===== src/rtl/dunc16_control_unit.sv =====
// dunc16_control_unit
//   Instruction sequencer for the DUNC16 accumulator datapath. A four-phase
//   T0..T3 ring runs inside alternating FETCH and EXECUTE cycles, and the
//   4-bit IR is owned here. The opcode decode drives the datapath register
//   enables, the mux selects and the memory strobes. Phases that carry a
//   memory strobe stall until MEM_READY.
//
// Ports
//   CLK, RESET            clock (rising edge), asynchronous active-low reset
//   MD_OP[3:0]            MD[15:12], opcode field of the fetched word
//   AN, AZ                accumulator negative / zero flags
//   MEM_READY             memory completes the current read/write this cycle
//   T0..T3                one-hot phase (all 0 in HALT)
//   FETCH, EXECUTE        cycle flags; FETCH_T1 = FETCH & T1
//   IR_OUT[3:0]           instruction register
//   I_LDA..I_BAZ          decoded IR
//   EN_PC/MA/MD/AC        datapath load enables
//   PC_SEL, MA_SEL,
//   MD_SEL, AC_SEL        datapath mux selects
//   ALU_SUB               ALU subtracts when 1
//   MEM_RD, MEM_WR        memory strobes
//   HALTED                controller is halted (exit only via reset)
`timescale 1ns/1ps
module dunc16_control_unit #(
  parameter logic [3:0] HALT_OP = 4'hF,
  parameter logic       WAIT_EN = 1'b1
) (
  input  logic       CLK,
  input  logic       RESET,
  input  logic [3:0] MD_OP,
  input  logic       AN,
  input  logic       AZ,
  input  logic       MEM_READY,
  output logic       T0,
  output logic       T1,
  output logic       T2,
  output logic       T3,
  output logic       FETCH,
  output logic       EXECUTE,
  output logic       FETCH_T1,
  output logic [3:0] IR_OUT,
  output logic       I_LDA,
  output logic       I_STA,
  output logic       I_ADD,
  output logic       I_SUB,
  output logic       I_JMP,
  output logic       I_BAN,
  output logic       I_BAZ,
  output logic       EN_PC,
  output logic       EN_MA,
  output logic       EN_MD,
  output logic       EN_AC,
  output logic       PC_SEL,
  output logic       MA_SEL,
  output logic       MD_SEL,
  output logic       AC_SEL,
  output logic       ALU_SUB,
  output logic       MEM_RD,
  output logic       MEM_WR,
  output logic       HALTED
);

  typedef enum logic [1:0] {PH_T0, PH_T1, PH_T2, PH_T3} phase_t;
  typedef enum logic [1:0] {CYC_FETCH, CYC_EXEC, CYC_HALT} cycle_t;

  localparam logic [3:0] OP_LDA = 4'h0;
  localparam logic [3:0] OP_STA = 4'h1;
  localparam logic [3:0] OP_ADD = 4'h2;
  localparam logic [3:0] OP_SUB = 4'h3;
  localparam logic [3:0] OP_JMP = 4'h4;
  localparam logic [3:0] OP_BAN = 4'h5;
  localparam logic [3:0] OP_BAZ = 4'h6;

  phase_t     phase_q, phase_d;
  cycle_t     cycle_q, cycle_d;
  logic [3:0] ir_q, ir_d;

  // Raw decode before stall/reset gating
  logic pc_en, ma_en, md_en, ac_en;
  logic pc_sel, ma_sel, md_sel, ac_sel, alu_sub, rd, wr;
  logic stall, take;

  always_ff @(posedge CLK or negedge RESET) begin
    if (!RESET) begin
      phase_q <= PH_T0;
      cycle_q <= CYC_FETCH;
      ir_q    <= '0;
    end else begin
      phase_q <= phase_d;
      cycle_q <= cycle_d;
      ir_q    <= ir_d;
    end
  end

  always_comb begin
    pc_en = 1'b0; ma_en = 1'b0; md_en = 1'b0; ac_en = 1'b0;
    pc_sel = 1'b0; ma_sel = 1'b0; md_sel = 1'b0; ac_sel = 1'b0;
    alu_sub = 1'b0; rd = 1'b0; wr = 1'b0;
    take = (ir_q == OP_JMP) || (ir_q == OP_BAN && AN) || (ir_q == OP_BAZ && AZ);

    case (cycle_q)
      CYC_FETCH: begin
        case (phase_q)
          PH_T0: ma_en = 1'b1;
          PH_T1: begin rd = 1'b1; md_en = 1'b1; pc_en = 1'b1; end
          PH_T2: begin ma_en = 1'b1; ma_sel = 1'b1; end
          default: ;
        endcase
      end
      CYC_EXEC: begin
        case (ir_q)
          OP_LDA, OP_ADD, OP_SUB: begin
            if (phase_q == PH_T1) begin rd = 1'b1; md_en = 1'b1; end
            if (phase_q == PH_T2) begin
              ac_en   = 1'b1;
              ac_sel  = (ir_q != OP_LDA);
              alu_sub = (ir_q == OP_SUB);
            end
          end
          OP_STA: begin
            if (phase_q == PH_T0) begin md_en = 1'b1; md_sel = 1'b1; end
            if (phase_q == PH_T1) wr = 1'b1;
          end
          OP_JMP, OP_BAN, OP_BAZ: begin
            if (phase_q == PH_T0 && take) begin pc_en = 1'b1; pc_sel = 1'b1; end
          end
          default: ;
        endcase
      end
      default: ;
    endcase

    stall = WAIT_EN && (rd || wr) && !MEM_READY;

    phase_d = phase_q;
    cycle_d = cycle_q;
    ir_d    = ir_q;
    if (cycle_q != CYC_HALT && !stall) begin
      unique case (phase_q)
        PH_T0: phase_d = PH_T1;
        PH_T1: phase_d = PH_T2;
        PH_T2: phase_d = PH_T3;
        PH_T3: begin
          phase_d = PH_T0;
          if (cycle_q == CYC_FETCH)
            cycle_d = CYC_EXEC;
          else
            cycle_d = (ir_q == HALT_OP) ? CYC_HALT : CYC_FETCH;
        end
      endcase
      if (cycle_q == CYC_FETCH && phase_q == PH_T2) ir_d = MD_OP;
    end
  end

  // Phase/cycle outputs straight from state; controls gated by reset,
  // enables additionally gated while a strobe waits on memory.
  always_comb begin
    HALTED   = (cycle_q == CYC_HALT);
    T0       = !HALTED && phase_q == PH_T0;
    T1       = !HALTED && phase_q == PH_T1;
    T2       = !HALTED && phase_q == PH_T2;
    T3       = !HALTED && phase_q == PH_T3;
    FETCH    = (cycle_q == CYC_FETCH);
    EXECUTE  = (cycle_q == CYC_EXEC);
    FETCH_T1 = FETCH && T1;
    IR_OUT   = ir_q;
    I_LDA    = (ir_q == OP_LDA);
    I_STA    = (ir_q == OP_STA);
    I_ADD    = (ir_q == OP_ADD);
    I_SUB    = (ir_q == OP_SUB);
    I_JMP    = (ir_q == OP_JMP);
    I_BAN    = (ir_q == OP_BAN);
    I_BAZ    = (ir_q == OP_BAZ);
    EN_PC    = RESET && !stall && pc_en;
    EN_MA    = RESET && !stall && ma_en;
    EN_MD    = RESET && !stall && md_en;
    EN_AC    = RESET && !stall && ac_en;
    PC_SEL   = RESET && pc_sel;
    MA_SEL   = RESET && ma_sel;
    MD_SEL   = RESET && md_sel;
    AC_SEL   = RESET && ac_sel;
    ALU_SUB  = RESET && alu_sub;
    MEM_RD   = RESET && rd;
    MEM_WR   = RESET && wr;
  end

endmodule


===== config.mk =====
export PLATFORM = asap7
export DESIGN_NAME = dunc16_control_unit
export DESIGN_NICKNAME = d
export VERILOG_FILES = /design/src/rtl/dunc16_control_unit.sv
export SDC_FILE = /design/constraint.sdc
export NUM_CORES = 1
export LEC_CHECK = 0
export BUFFER_PORTS_ARGS = -buffer_cell BUFx2_ASAP7_75t_R
export CAP_MARGIN = 5
export CORE_MARGIN = 1.5
export CORE_UTILIZATION = 46
export CORNER = TC
export CTS_BUF_LIST = BUFx2_ASAP7_75t_R
export CTS_CLUSTER_DIAMETER = 30
export DETAILED_ROUTE_END_ITERATION = 8
export MAX_ROUTING_LAYER = M5
export PLACE_DENSITY = 0.78
export SETUP_SLACK_MARGIN = 30.0
export SLEW_MARGIN = 0
export SYNTH_ARGS = -nofsm -noshare
export SYNTH_HDL_FRONTEND = slang
export SYNTH_SLANG_ARGS = --single-unit

===== constraint.sdc =====
# times in ps, capacitances in fF
create_clock -name CLK -period 695 [get_ports CLK]
set_clock_uncertainty 15 [all_clocks]
set_input_delay 104.25 -clock CLK [delete_from_list [all_inputs] [get_ports CLK]]
set_output_delay 104.25 -clock CLK [all_outputs]
set_load 1 [all_outputs]

==> flow_results.xml, run 1 <==
<?xml version="1.0" encoding="UTF-8"?>
<metrics>
  <group name="floorplanning">
    <metric name="io-pin-count" unit="">39</metric>
    <metric name="core_outline_area" unit="um2">22.3</metric>
    <metric name="die_y" unit="um">7.87</metric>
    <metric name="fp-row-count" unit="">17</metric>
    <metric name="start_util" unit="%">49.0</metric>
    <metric name="die_w" unit="um">7.87</metric>
    <metric name="die_area" unit="um2">62.0</metric>
  </group>
  <group name="worst_setup_path">
    <metric name="worst-r2r-cell-count" unit="">4</metric>
    <metric name="data_arrival_time_of_the_worst_path" unit="ps">286</metric>
    <metric name="worstPathMaxFanout" unit="">10</metric>
    <metric name="critical-path-slowest-cell" unit="">DFFASRHQNx1</metric>
    <metric name="critPathRequiredTime" unit="ps">576</metric>
    <metric name="endpoint_kind" unit="">output pin</metric>
    <metric name="timing_worst_setup_path_type" unit="">register to output pin</metric>
    <metric name="max_stage_delay" unit="ps">105</metric>
    <metric name="critPathLaunchType" unit="">register</metric>
    <metric name="critical_path_depth" unit="">5</metric>
    <metric name="path_cells" unit="">OA21x2 -&gt; AO21x1 -&gt; AND5x1 -&gt; OA211x2 -&gt; BUFx2</metric>
    <metric name="cp.buffers_inverters" unit="">1</metric>
    <metric name="path_delay_family" unit="">flip-flops</metric>
  </group>
  <group name="clock_network">
    <metric name="cts_buffers" unit="">3</metric>
    <metric name="cts.repair.resized" unit="">0</metric>
    <metric name="cts_post_setup_buffers_inserted" unit="">0</metric>
    <metric name="cts_hold_fix_bufs" unit="">0</metric>
    <metric name="clock_path_buffers" unit="">2</metric>
    <metric name="clk-insertion-delay-late" unit="ps">38</metric>
    <metric name="numClockSinks" unit="">8</metric>
    <metric name="clock-root-buffer" unit="">BUFx2</metric>
    <metric name="tritoncts" unit="">done</metric>
    <metric name="clock_tree.htree_level_count" unit="">1</metric>
    <metric name="worst_setup_hold_path_clk_slew" unit="ps">16</metric>
  </group>
  <group name="place">
    <metric name="sum_of_net_half_perimeters_after_detailed_placement" unit="um">221</metric>
    <metric name="io_buffers" unit="">38</metric>
    <metric name="place.gp.congestion" unit="">0.573</metric>
    <metric name="preCtsSetupSlack" unit="ps">333</metric>
  </group>
  <group name="drt">
    <metric name="vias_per_cell" unit="">6.09</metric>
    <metric name="detailedRoute.firstPassIterationCount" unit="">2</metric>
    <metric name="drt_first_iter_violations" unit="">15</metric>
    <metric name="detail-route-antenna-nets" unit="">0</metric>
    <metric name="route.detailed.drc" unit="">0</metric>
    <metric name="vias" unit="">969</metric>
    <metric name="routed_wl" unit="um">268</metric>
    <metric name="routedWlPerCell" unit="um">1.69</metric>
  </group>
  <group name="logic_synthesis">
    <metric name="mappedNetlistArea" unit="um2">10.9</metric>
    <metric name="synthesis.area_per_instance" unit="um2">0.126</metric>
    <metric name="synth-seq-cells" unit="">8</metric>
    <metric name="synth_cell_types" unit="">29</metric>
    <metric name="seq_total_area_yosys" unit="%">27.8</metric>
    <metric name="syn_inst" unit="">87</metric>
    <metric name="yosys_warnings" unit="">1</metric>
  </group>
  <group name="cells_and_area">
    <metric name="layout-drive-gt1-share" unit="%">58.4</metric>
    <metric name="layout.core_utilization" unit="%">62.7</metric>
    <metric name="antenna-diode-count" unit="">0</metric>
    <metric name="num-nets-final" unit="">136</metric>
    <metric name="syn_to_final_growth" unit="%">28.0</metric>
  </group>
  <group name="sta">
    <metric name="final-setup-viol-count" unit="">0</metric>
    <metric name="max-slew-margin-rel" unit="%">65.0</metric>
    <metric name="time_the_worst_path_needs_with_i_o_delays_and_setup" unit="ps">405</metric>
    <metric name="timing.final.hold_violations" unit="">0</metric>
    <metric name="achievable-frequency" unit="GHz">2.47</metric>
    <metric name="timing_worst_slew_pin_value" unit="ps">112</metric>
    <metric name="final.setup.worst_slack" unit="ps">290</metric>
    <metric name="timing.setup.tns" unit="ps">0</metric>
    <metric name="tightest_hold_margin" unit="ps">53.4</metric>
    <metric name="unrepaired_setup_endpoints_after_global_routing" unit="">false</metric>
    <metric name="final_min_period_over_clock_period" unit="%">58.2</metric>
    <metric name="max_slew_violations" unit="">0</metric>
  </group>
  <group name="min_path">
    <metric name="timing.hold.worst.class" unit="">input pin to asynchronous set/reset pin</metric>
  </group>
  <group name="global_routing">
    <metric name="vias_in_the_first_global_route" unit="">880</metric>
    <metric name="global_route.overflow_total" unit="">0</metric>
    <metric name="grt_start_max_net_pins" unit="">17</metric>
    <metric name="groute.usage.overall" unit="%">6.87</metric>
    <metric name="grt_first_pass_wirelength" unit="um">407</metric>
  </group>
  <group name="pwr">
    <metric name="pwr_density_cell" unit="nW/um2">9240</metric>
    <metric name="finalPower" unit="mW">0.129</metric>
    <metric name="max-vdd-ir-drop" unit="uV">2480</metric>
    <metric name="p_leak" unit="nW">11.5</metric>
  </group>
  <group name="flow_run">
    <metric name="drv_cap" unit="">0</metric>
  </group>
  <group name="outcome">
    <metric name="run_status" unit="">completed</metric>
  </group>
</metrics>
## final cells by class
class | instances | area (um2)
Clock buffer | 3 | 0.219
Fill cell | 122 | 8.33
Inverter | 9 | 0.554
Multi-Input combinational cell | 59 | 6.07
Sequential cell | 8 | 3.03
Tap cell | 34 | 0.991
Tie cell | 8 | 0.350
Timing Repair Buffer | 38 | 2.77
## worst paths after layout
path | from | to | slack (ps)
min | RESET | IR_OUT[1] | 53
max | IR_OUT[0] | EN_PC | 290
max reg2reg | cycle_q[1] | IR_OUT[0] | 444
min reg2reg | cycle_q[1] | cycle_q[1] | 74
min in group CLK | cycle_q[1] | cycle_q[1] | 74
max in group asynchronous | RESET | phase_q[1] | 595
## cells by family after synthesis
family | share of synthesized area (%)
AOI/OAI and AO/OA | 16.4
buffers and inverters | 16.3
and+or+nand+nor | 36.2
xor gates and xnor gates | 2.94
other | 0.401
DFF | 27.8
## metrics by stage
stage / instance area (um2) / instances
floorplan: 11.2 / 94
global placement: 13.8 / 156
detailed placement: 13.8 / 156
CTS: 14.0 / 159
global route: 14.0 / 159
finish: 14.0 / 159
## flip-flops by register name (all words and copies together) (netlist names)
register  count
phase_q       2
IR_OUT        4
cycle_q       2
## synthesized netlist by cell type, drive strengths merged
| master | number | share of area (%) |
|---|---|---|
| AND2 | 14 | 11 |
| AND3 | 10 | 8.0 |
| AND4 | 5 | 5.1 |
| AND5 | 3 | 4.8 |
| AO21 | 6 | 4.8 |
| AO221 | 1 | 1.3 |
| AOI22 | 1 | 1.3 |
| BUF | 10 | 11 |
| DFFASRHQN | 8 | 28 |
| INV | 9 | 5.1 |
| NAND2 | 4 | 3.2 |
| NOR2 | 2 | 2.1 |
| OA21 | 5 | 4.7 |
| OA211 | 3 | 3.2 |
| OAI21 | 1 | 1.1 |
| OR3 | 1 | 0.80 |
| OR4 | 1 | 0.93 |
| TIEHI | 1 | 0.40 |
| XNOR2 | 2 | 2.9 |
## placed cells by master, fill, tap and decap left out
master / synthesis / routed
OA211x2: 3 / 3
AND3x1: 10 / 10
NOR2x2: 1 / 1
AND4x2: 3 / 3
BUFx2: 2 / 41
AOI22x1: 1 / 1
AND2x2: 14 / 14
OA21x2: 5 / 5
NOR2x1: 1 / 1
AND5x2: 1 / 1
AND4x1: 2 / 2
NAND2x1: 4 / 4
OAI21x1: 1 / 1
DFFASRHQNx1: 8 / 8
INVx2: 1 / 1
AO221x1: 1 / 1
XNOR2x2: 2 / 2
INVx8: 1 / 1
TIEHIx1: 1 / 8
OR4x1: 1 / 1
INVx1: 6 / 6
OR3x1: 1 / 1
AO21x1: 6 / 6
AND5x1: 2 / 2
INVx4: 1 / 1
## metal layers
metal	global-route usage, %	wire length [um]	part of all wire [%]
M4	2.13	30	11
M5	2.66	19	7.1
M3	10.2	122	46
M7	-	0	0
M6	-	0	0
M2	10.9	95	35
## where the power goes
group / total (mW) / switching [mW] / internal, mW
clock: 0.00919 / 0.00477 / 0.00442
sequential: 0.0410 / 0.0182 / 0.0228
combinational: 0.0790 / 0.0351 / 0.0439
total: 0.129 / 0.0580 / 0.0712
## worst register-to-register path: stages, from the launching register on
cell and delay [ps]:
DFFASRHQNx1 90, AND2x2 44, AND3x1 40, AND2x2 28
AO21x1 17
No activity file was read; power rests on OpenSTA's default activity.
==> run 2, diff against run 1 <==
==> constraint.sdc (replaced) <==
# times in ps, capacitances in fF
create_clock -name CLK -period 410 [get_ports CLK]
set_clock_uncertainty 15 [all_clocks]
set_input_delay 61.5 -clock CLK [delete_from_list [all_inputs] [get_ports CLK]]
set_output_delay 61.5 -clock CLK [all_outputs]
set_load 1 [all_outputs]
==> flow_results.xml, run 2 (same netlist as run 1, synthesis figures left out) <==
<?xml version="1.0" encoding="UTF-8"?>
<metrics>
  <group name="outcome">
    <metric name="run_status" unit="">completed</metric>
  </group>
  <group name="cells_and_area">
    <metric name="fillerInstances" unit="">121</metric>
    <metric name="syn_to_final_growth" unit="%">28.0</metric>
    <metric name="num-nets-final" unit="">136</metric>
    <metric name="max_ffs_per_register" unit="">4</metric>
    <metric name="layout.cells.most_common_list" unit="">BUFx2, AND2x2, AND3x1</metric>
    <metric name="layout.area.seq" unit="um2">3.03</metric>
    <metric name="antenna-diode-count" unit="">0</metric>
    <metric name="area_of_the_multi_input_gates" unit="um2">6.07</metric>
    <metric name="layout-drive-gt1-share" unit="%">58.4</metric>
    <metric name="most_common_cell_after_layout_fill_and_taps_aside" unit="">BUFx2</metric>
  </group>
  <group name="drt">
    <metric name="detailedRoute.firstPassIterationCount" unit="">2</metric>
    <metric name="routed-wl-m3" unit="um">119</metric>
    <metric name="routed_wl" unit="um">265</metric>
    <metric name="m4WireLength" unit="um">29</metric>
    <metric name="vias" unit="">953</metric>
    <metric name="drt-m2-wl" unit="um">98</metric>
    <metric name="detail-route-antenna-nets" unit="">0</metric>
    <metric name="vias_per_cell" unit="">5.99</metric>
    <metric name="routedWlPerCell" unit="um">1.67</metric>
    <metric name="route.detailed.drc" unit="">0</metric>
    <metric name="drt_first_iter_violations" unit="">33</metric>
  </group>
  <group name="worst_setup_path">
    <metric name="cp-startpoint" unit="">IR_OUT[0]</metric>
    <metric name="data_arrival_time_of_the_worst_path" unit="ps">286</metric>
    <metric name="timing_worst_setup_path_type" unit="">register to output pin</metric>
    <metric name="worst_setup_path_endpoint" unit="">EN_PC</metric>
    <metric name="r2r_setup_slack" unit="ps">161</metric>
    <metric name="worst-r2r-cell-count" unit="">4</metric>
    <metric name="regToRegStartpoint" unit="">phase_q[0]</metric>
    <metric name="critPathLaunchType" unit="">register</metric>
    <metric name="worstPathMaxFanout" unit="">10</metric>
    <metric name="endpoint_of_the_worst_slack_reg_to_reg_timing_path" unit="">phase_q[0]</metric>
    <metric name="critPathRequiredTime" unit="ps">334</metric>
    <metric name="endpoint_kind" unit="">output pin</metric>
  </group>
  <group name="pwr">
    <metric name="finalPower" unit="mW">0.219</metric>
    <metric name="max-vdd-ir-drop" unit="uV">4620</metric>
    <metric name="pwr_density_cell" unit="nW/um2">15600</metric>
    <metric name="p_leak" unit="nW">11.5</metric>
  </group>
  <group name="clock_network">
    <metric name="clock-root-buffer" unit="">BUFx2</metric>
    <metric name="clk-insertion-delay-late" unit="ps">38</metric>
    <metric name="tritoncts" unit="">done</metric>
    <metric name="cts.repair.resized" unit="">0</metric>
    <metric name="clock_path_buffers" unit="">2</metric>
    <metric name="cts_hold_fix_bufs" unit="">0</metric>
    <metric name="clock_tree.htree_level_count" unit="">1</metric>
    <metric name="worst_setup_hold_path_clk_slew" unit="ps">16</metric>
    <metric name="numClockSinks" unit="">8</metric>
    <metric name="cts_buffers" unit="">3</metric>
    <metric name="cts_post_setup_buffers_inserted" unit="">0</metric>
  </group>
  <group name="global_routing">
    <metric name="groute.usage.overall" unit="%">6.98</metric>
    <metric name="global_route.overflow_total" unit="">0</metric>
    <metric name="grt_start_max_net_pins" unit="">17</metric>
    <metric name="vias_in_the_first_global_route" unit="">898</metric>
    <metric name="grt_first_pass_wirelength" unit="um">414</metric>
  </group>
  <group name="place">
    <metric name="io_buffers" unit="">38</metric>
    <metric name="sum_of_net_half_perimeters_after_detailed_placement" unit="um">217</metric>
    <metric name="place.gp.congestion" unit="">0.567</metric>
  </group>
  <group name="floorplanning">
    <metric name="die_area" unit="um2">62.0</metric>
    <metric name="io-pin-count" unit="">39</metric>
    <metric name="fp-row-count" unit="">17</metric>
    <metric name="die_y" unit="um">7.87</metric>
    <metric name="start_util" unit="%">49.0</metric>
    <metric name="core_outline_area" unit="um2">22.3</metric>
    <metric name="die_w" unit="um">7.87</metric>
  </group>
  <group name="sta">
    <metric name="final_min_period_over_clock_period" unit="%">88.4</metric>
    <metric name="final-setup-viol-count" unit="">0</metric>
    <metric name="time_the_worst_path_needs_with_i_o_delays_and_setup" unit="ps">362</metric>
    <metric name="timing_worst_slew_pin_value" unit="ps">112</metric>
    <metric name="timing.final.hold_violations" unit="">0</metric>
    <metric name="unrepaired_setup_endpoints_after_global_routing" unit="">false</metric>
    <metric name="timing.setup.tns" unit="ps">0</metric>
    <metric name="max_slew_violations" unit="">0</metric>
    <metric name="max-slew-margin-rel" unit="%">65.1</metric>
    <metric name="achievable-frequency" unit="GHz">2.76</metric>
  </group>
  <group name="flow_run">
    <metric name="drv_cap" unit="">0</metric>
  </group>
  <group name="min_path">
    <metric name="timing.hold.worst.class" unit="">input pin to asynchronous set/reset pin</metric>
  </group>
</metrics>
[run 2: cell counts in the layout (fill, tap and decap cells not counted)]
No cell type changed its count.
[run 2: worst min path at each step]
stage                     slack [ps]   from  depth (start not counted)        end
final                             10  RESET                          1  IR_OUT[1]
after global routing               9  RESET                          1  IR_OUT[1]
after CTS                         11  RESET                          1  IR_OUT[1]
after detailed placement          54  RESET                          1  IR_OUT[1]
after global placement            54  RESET                          1  IR_OUT[0]
after floorplan                   25  RESET                          0  IR_OUT[0]
[run 2: worst max-delay path: stages, from the launching register on]
cell and delay, ps:
DFFASRHQNx1 104, OA21x2 37, AO21x1 16, AND5x1 44, OA211x2 28, BUFx2 19
[run 2: cell type report]
class / count / share of cell area [%]
multi-input cells: 59 / 43.4
clock buffers: 3 / 1.56
tie cells: 8 / 2.50
repair buffers: 38 / 19.8
well taps: 34 / 7.09
inverters: 9 / 3.96
flip-flops and latches: 8 / 21.7
[run 2: report_power, final]
part	leakage, nW	internal (mW)	switching [mW]
registers	1.36	0.0387	0.0307
logic	9.94	0.0744	0.0590
clock network	0.205	0.00749	0.00818
[run 2: metrics by stage]
step | instance area (um2) | worst slack, ps | instances | hold WS [ps] | utilization (%)
4_1_cts | 14.0 | 47.7 | 159 | 11.2 | 62.7
6_report | 14.0 | 47.6 | 159 | 10.2 | 62.7
5_1_grt | 14.0 | 39.4 | 159 | 9.01 | 62.7
3_3_place_gp | 13.8 | 94.4 | 156 | 53.6 | 61.7
3_5_place_dp | 13.8 | 90.9 | 156 | 54.1 | 61.7
2_1_floorplan | 11.2 | 121 | 94 | 25.3 | -
[run 2: per-layer routing]
layer	share of wire, %	vias up	track usage, %
M3	45	78	9.99
M5	6.4	0	2.52
M6	0	0	-
M1	-	364	-
M2	37	486	11.5
M4	11	25	2.27
M7	0	-	-
==> run 3, diff against run 2 <==
--- a/config.mk
+++ b/config.mk
@@ -5,6 +5,7 @@
 export SDC_FILE = /design/constraint.sdc
 export NUM_CORES = 1
 export LEC_CHECK = 0
+export ABC_AREA = 1
 export BUFFER_PORTS_ARGS = -buffer_cell BUFx2_ASAP7_75t_R
 export CAP_MARGIN = 5
 export CORE_MARGIN = 1.5
@@ -14,7 +15,7 @@
 export CTS_CLUSTER_DIAMETER = 30
 export DETAILED_ROUTE_END_ITERATION = 8
 export MAX_ROUTING_LAYER = M5
-export PLACE_DENSITY = 0.78
+export PLACE_DENSITY = 0.77
 export SETUP_SLACK_MARGIN = 30.0
 export SLEW_MARGIN = 0
 export SYNTH_ARGS = -nofsm -noshare
==> flow_results.xml, run 3 <==
<?xml version="1.0" encoding="UTF-8"?>
<metrics>
  <group name="min_path">
    <metric name="timing.hold.worst.class" unit="">input pin to asynchronous set/reset pin</metric>
  </group>
  <group name="drt">
    <metric name="vias" unit="">1014</metric>
    <metric name="detailedRoute.firstPassIterationCount" unit="">2</metric>
    <metric name="route.detailed.drc" unit="">0</metric>
    <metric name="routed_wl" unit="um">276</metric>
    <metric name="routed-wl-m3" unit="um">125</metric>
    <metric name="drt_first_iter_violations" unit="">35</metric>
    <metric name="drt-m2-wl" unit="um">102</metric>
    <metric name="routedWlPerCell" unit="um">1.51</metric>
    <metric name="m4WireLength" unit="um">22</metric>
    <metric name="vias_per_cell" unit="">5.54</metric>
    <metric name="detail-route-antenna-nets" unit="">0</metric>
  </group>
  <group name="pwr">
    <metric name="max-vdd-ir-drop" unit="uV">5780</metric>
    <metric name="pwr_density_cell" unit="nW/um2">14800</metric>
    <metric name="p_leak" unit="nW">12.6</metric>
  </group>
  <group name="sta">
    <metric name="max-slew-margin-rel" unit="%">75.2</metric>
    <metric name="unrepaired_setup_endpoints_after_global_routing" unit="">false</metric>
    <metric name="timing.setup.tns" unit="ps">0</metric>
    <metric name="timing_worst_slew_pin_value" unit="ps">79.2</metric>
    <metric name="time_the_worst_path_needs_with_i_o_delays_and_setup" unit="ps">366</metric>
    <metric name="final_min_period_over_clock_period" unit="%">89.2</metric>
    <metric name="tightest_hold_margin" unit="ps">10.9</metric>
    <metric name="timing.final.hold_violations" unit="">0</metric>
    <metric name="achievable-frequency" unit="GHz">2.73</metric>
    <metric name="max_slew_violations" unit="">0</metric>
    <metric name="final.setup.worst_slack" unit="ps">44.1</metric>
    <metric name="final-setup-viol-count" unit="">0</metric>
  </group>
  <group name="global_routing">
    <metric name="grt_start_max_net_pins" unit="">14</metric>
    <metric name="groute.usage.overall" unit="%">6.83</metric>
    <metric name="vias_in_the_first_global_route" unit="">996</metric>
    <metric name="global_route.overflow_total" unit="">0</metric>
    <metric name="grt_first_pass_wirelength" unit="um">448</metric>
  </group>
  <group name="logic_synthesis">
    <metric name="synthesis.area_per_instance" unit="um2">0.115</metric>
    <metric name="yosys_warnings" unit="">1</metric>
    <metric name="synth_most_common_cell" unit="">AND3x1</metric>
    <metric name="postSynth.topFlopCell" unit="">DFFASRHQNx1</metric>
    <metric name="postSynth.asyncResetShare" unit="%">100</metric>
    <metric name="synth_largest_type_area_fraction" unit="%">25.8</metric>
    <metric name="netlist_top_cells_area" unit="">DFFASRHQNx1, AND3x1, NAND2x1</metric>
    <metric name="synth.largest_area_cell" unit="">DFFASRHQNx1</metric>
    <metric name="synth_cell_types" unit="">26</metric>
    <metric name="netlist_top_cells_count" unit="">AND3x1, INVx1, NAND2x1, NOR2x1</metric>
    <metric name="syn_inst" unit="">102</metric>
    <metric name="mappedNetlistArea" unit="um2">11.8</metric>
    <metric name="seq_total_area_yosys" unit="%">25.8</metric>
    <metric name="synth-seq-cells" unit="">8</metric>
  </group>
  <group name="cells_and_area">
    <metric name="num-nets-final" unit="">158</metric>
    <metric name="area_of_the_multi_input_gates" unit="um2">7.29</metric>
    <metric name="layout-drive-gt1-share" unit="%">48.3</metric>
    <metric name="finish.cell_count_without_fillers" unit="">183</metric>
    <metric name="layout.area.seq" unit="um2">3.03</metric>
    <metric name="antenna-diode-count" unit="">0</metric>
    <metric name="max_ffs_per_register" unit="">4</metric>
    <metric name="fillerInstances" unit="">155</metric>
    <metric name="final_cell_area" unit="um2">15.8</metric>
    <metric name="layout.cells.most_common_list" unit="">BUFx2, AND3x1, INVx1, NOR2x1, NAND2x1</metric>
    <metric name="most_common_cell_after_layout_fill_and_taps_aside" unit="">BUFx2</metric>
    <metric name="syn_to_final_growth" unit="%">34.1</metric>
  </group>
  <group name="clock_network">
    <metric name="cts.repair.resized" unit="">0</metric>
    <metric name="clock-root-buffer" unit="">BUFx2</metric>
    <metric name="clock_tree.htree_level_count" unit="">1</metric>
    <metric name="tritoncts" unit="">done</metric>
    <metric name="cts_buffers" unit="">3</metric>
    <metric name="numClockSinks" unit="">8</metric>
    <metric name="clock_path_buffers" unit="">2</metric>
    <metric name="worst_setup_hold_path_clk_slew" unit="ps">16</metric>
    <metric name="clk-insertion-delay-late" unit="ps">37</metric>
    <metric name="cts_hold_fix_bufs" unit="">0</metric>
    <metric name="cts_post_setup_buffers_inserted" unit="">0</metric>
  </group>
  <group name="floorplanning">
    <metric name="die_y" unit="um">8.05</metric>
    <metric name="die_w" unit="um">8.05</metric>
    <metric name="start_util" unit="%">48.1</metric>
    <metric name="fp-row-count" unit="">18</metric>
    <metric name="die_area" unit="um2">64.9</metric>
    <metric name="io-pin-count" unit="">39</metric>
    <metric name="core_outline_area" unit="um2">24.4</metric>
  </group>
  <group name="place">
    <metric name="place.gp.congestion" unit="">0.537</metric>
    <metric name="sum_of_net_half_perimeters_after_detailed_placement" unit="um">237</metric>
    <metric name="preCtsSetupSlack" unit="ps">86.2</metric>
    <metric name="io_buffers" unit="">38</metric>
    <metric name="dp_cells" unit="">180</metric>
    <metric name="dpl_cell_area" unit="um2">15.5</metric>
  </group>
  <group name="worst_setup_path">
    <metric name="data_arrival_time_of_the_worst_path" unit="ps">289</metric>
    <metric name="timing_worst_setup_path_type" unit="">register to output pin</metric>
    <metric name="critPathLaunchType" unit="">register</metric>
    <metric name="worstPathMaxFanout" unit="">7</metric>
    <metric name="endpoint_kind" unit="">output pin</metric>
    <metric name="critPathRequiredTime" unit="ps">334</metric>
  </group>
  <group name="flow_run">
    <metric name="drv_cap" unit="">0</metric>
  </group>
  <group name="outcome">
    <metric name="run_status" unit="">completed</metric>
  </group>
</metrics>
run 3: worst paths after layout:
check,startpoint,to,slack [ps],cells past startpoint
worst max register to register,IR_OUT[1],phase_q[1],144,7
min in group CLK,MD_OP[2],IR_OUT[2],41,3
worst min-delay path,RESET,phase_q[1],11,1
worst max-delay path,phase_q[0],EN_PC,44,7
max in group asynchronous,RESET,IR_OUT[1],351,1
worst min register to register,phase_q[1],phase_q[1],59,1
run 3: report_power, final:
group	switching [mW]	internal (mW)
Sequential	0.0201	0.0367
Combinational	0.0915	0.0691
Clock	0.00779	0.00749
Total	0.119	0.113
run 3: routing by layer:
layer,GRT usage (%),share of wire [%],vias to the layer above
M4,1.67,8.0,28
M6,-,0,0
M2,11.0,37,512
M7,-,0,-
M5,3.34,9.1,0
M1,-,-,405
M3,9.80,45,69
run 3: logic make-up after synthesis:
kind of cell	count (synthesis)	share of synthesized area [%]
AO/OA/AOI/OAI	18	16.5
other	1	0.372
buffers and inverters	22	11.8
flip-flops	8	25.8
AND/OR/NAND/NOR	53	45.5
run 3: layout make-up:
class / instances / share of cell area [%]
multi-input combinational: 71 / 46.3
clock buffer: 3 / 1.39
tap: 36 / 6.66
timing repair buffer: 38 / 17.6
tie: 8 / 2.22
inverter: 19 / 6.66
sequential: 8 / 19.2
run 3: per-stage QoR:
| stage | power (mW) | utilization (%) |
|---|---|---|
| floorplan | 0.180 | - |
| global placement | 0.218 | 63.7 |
| detailed placement | 0.219 | 63.7 |
| CTS | 0.235 | 64.6 |
| global route | 0.244 | 64.6 |
| finish | 0.233 | 64.6 |
run 3: worst max-delay path, stage by stage, from the launching register on:
cell	delay, ps
DFFASRHQNx1	88
NOR2x1	43
NAND2x2	22
NOR2x2	15
OAI21x1	32
NAND2x2	17
AOI21x1	14
BUFx2	20
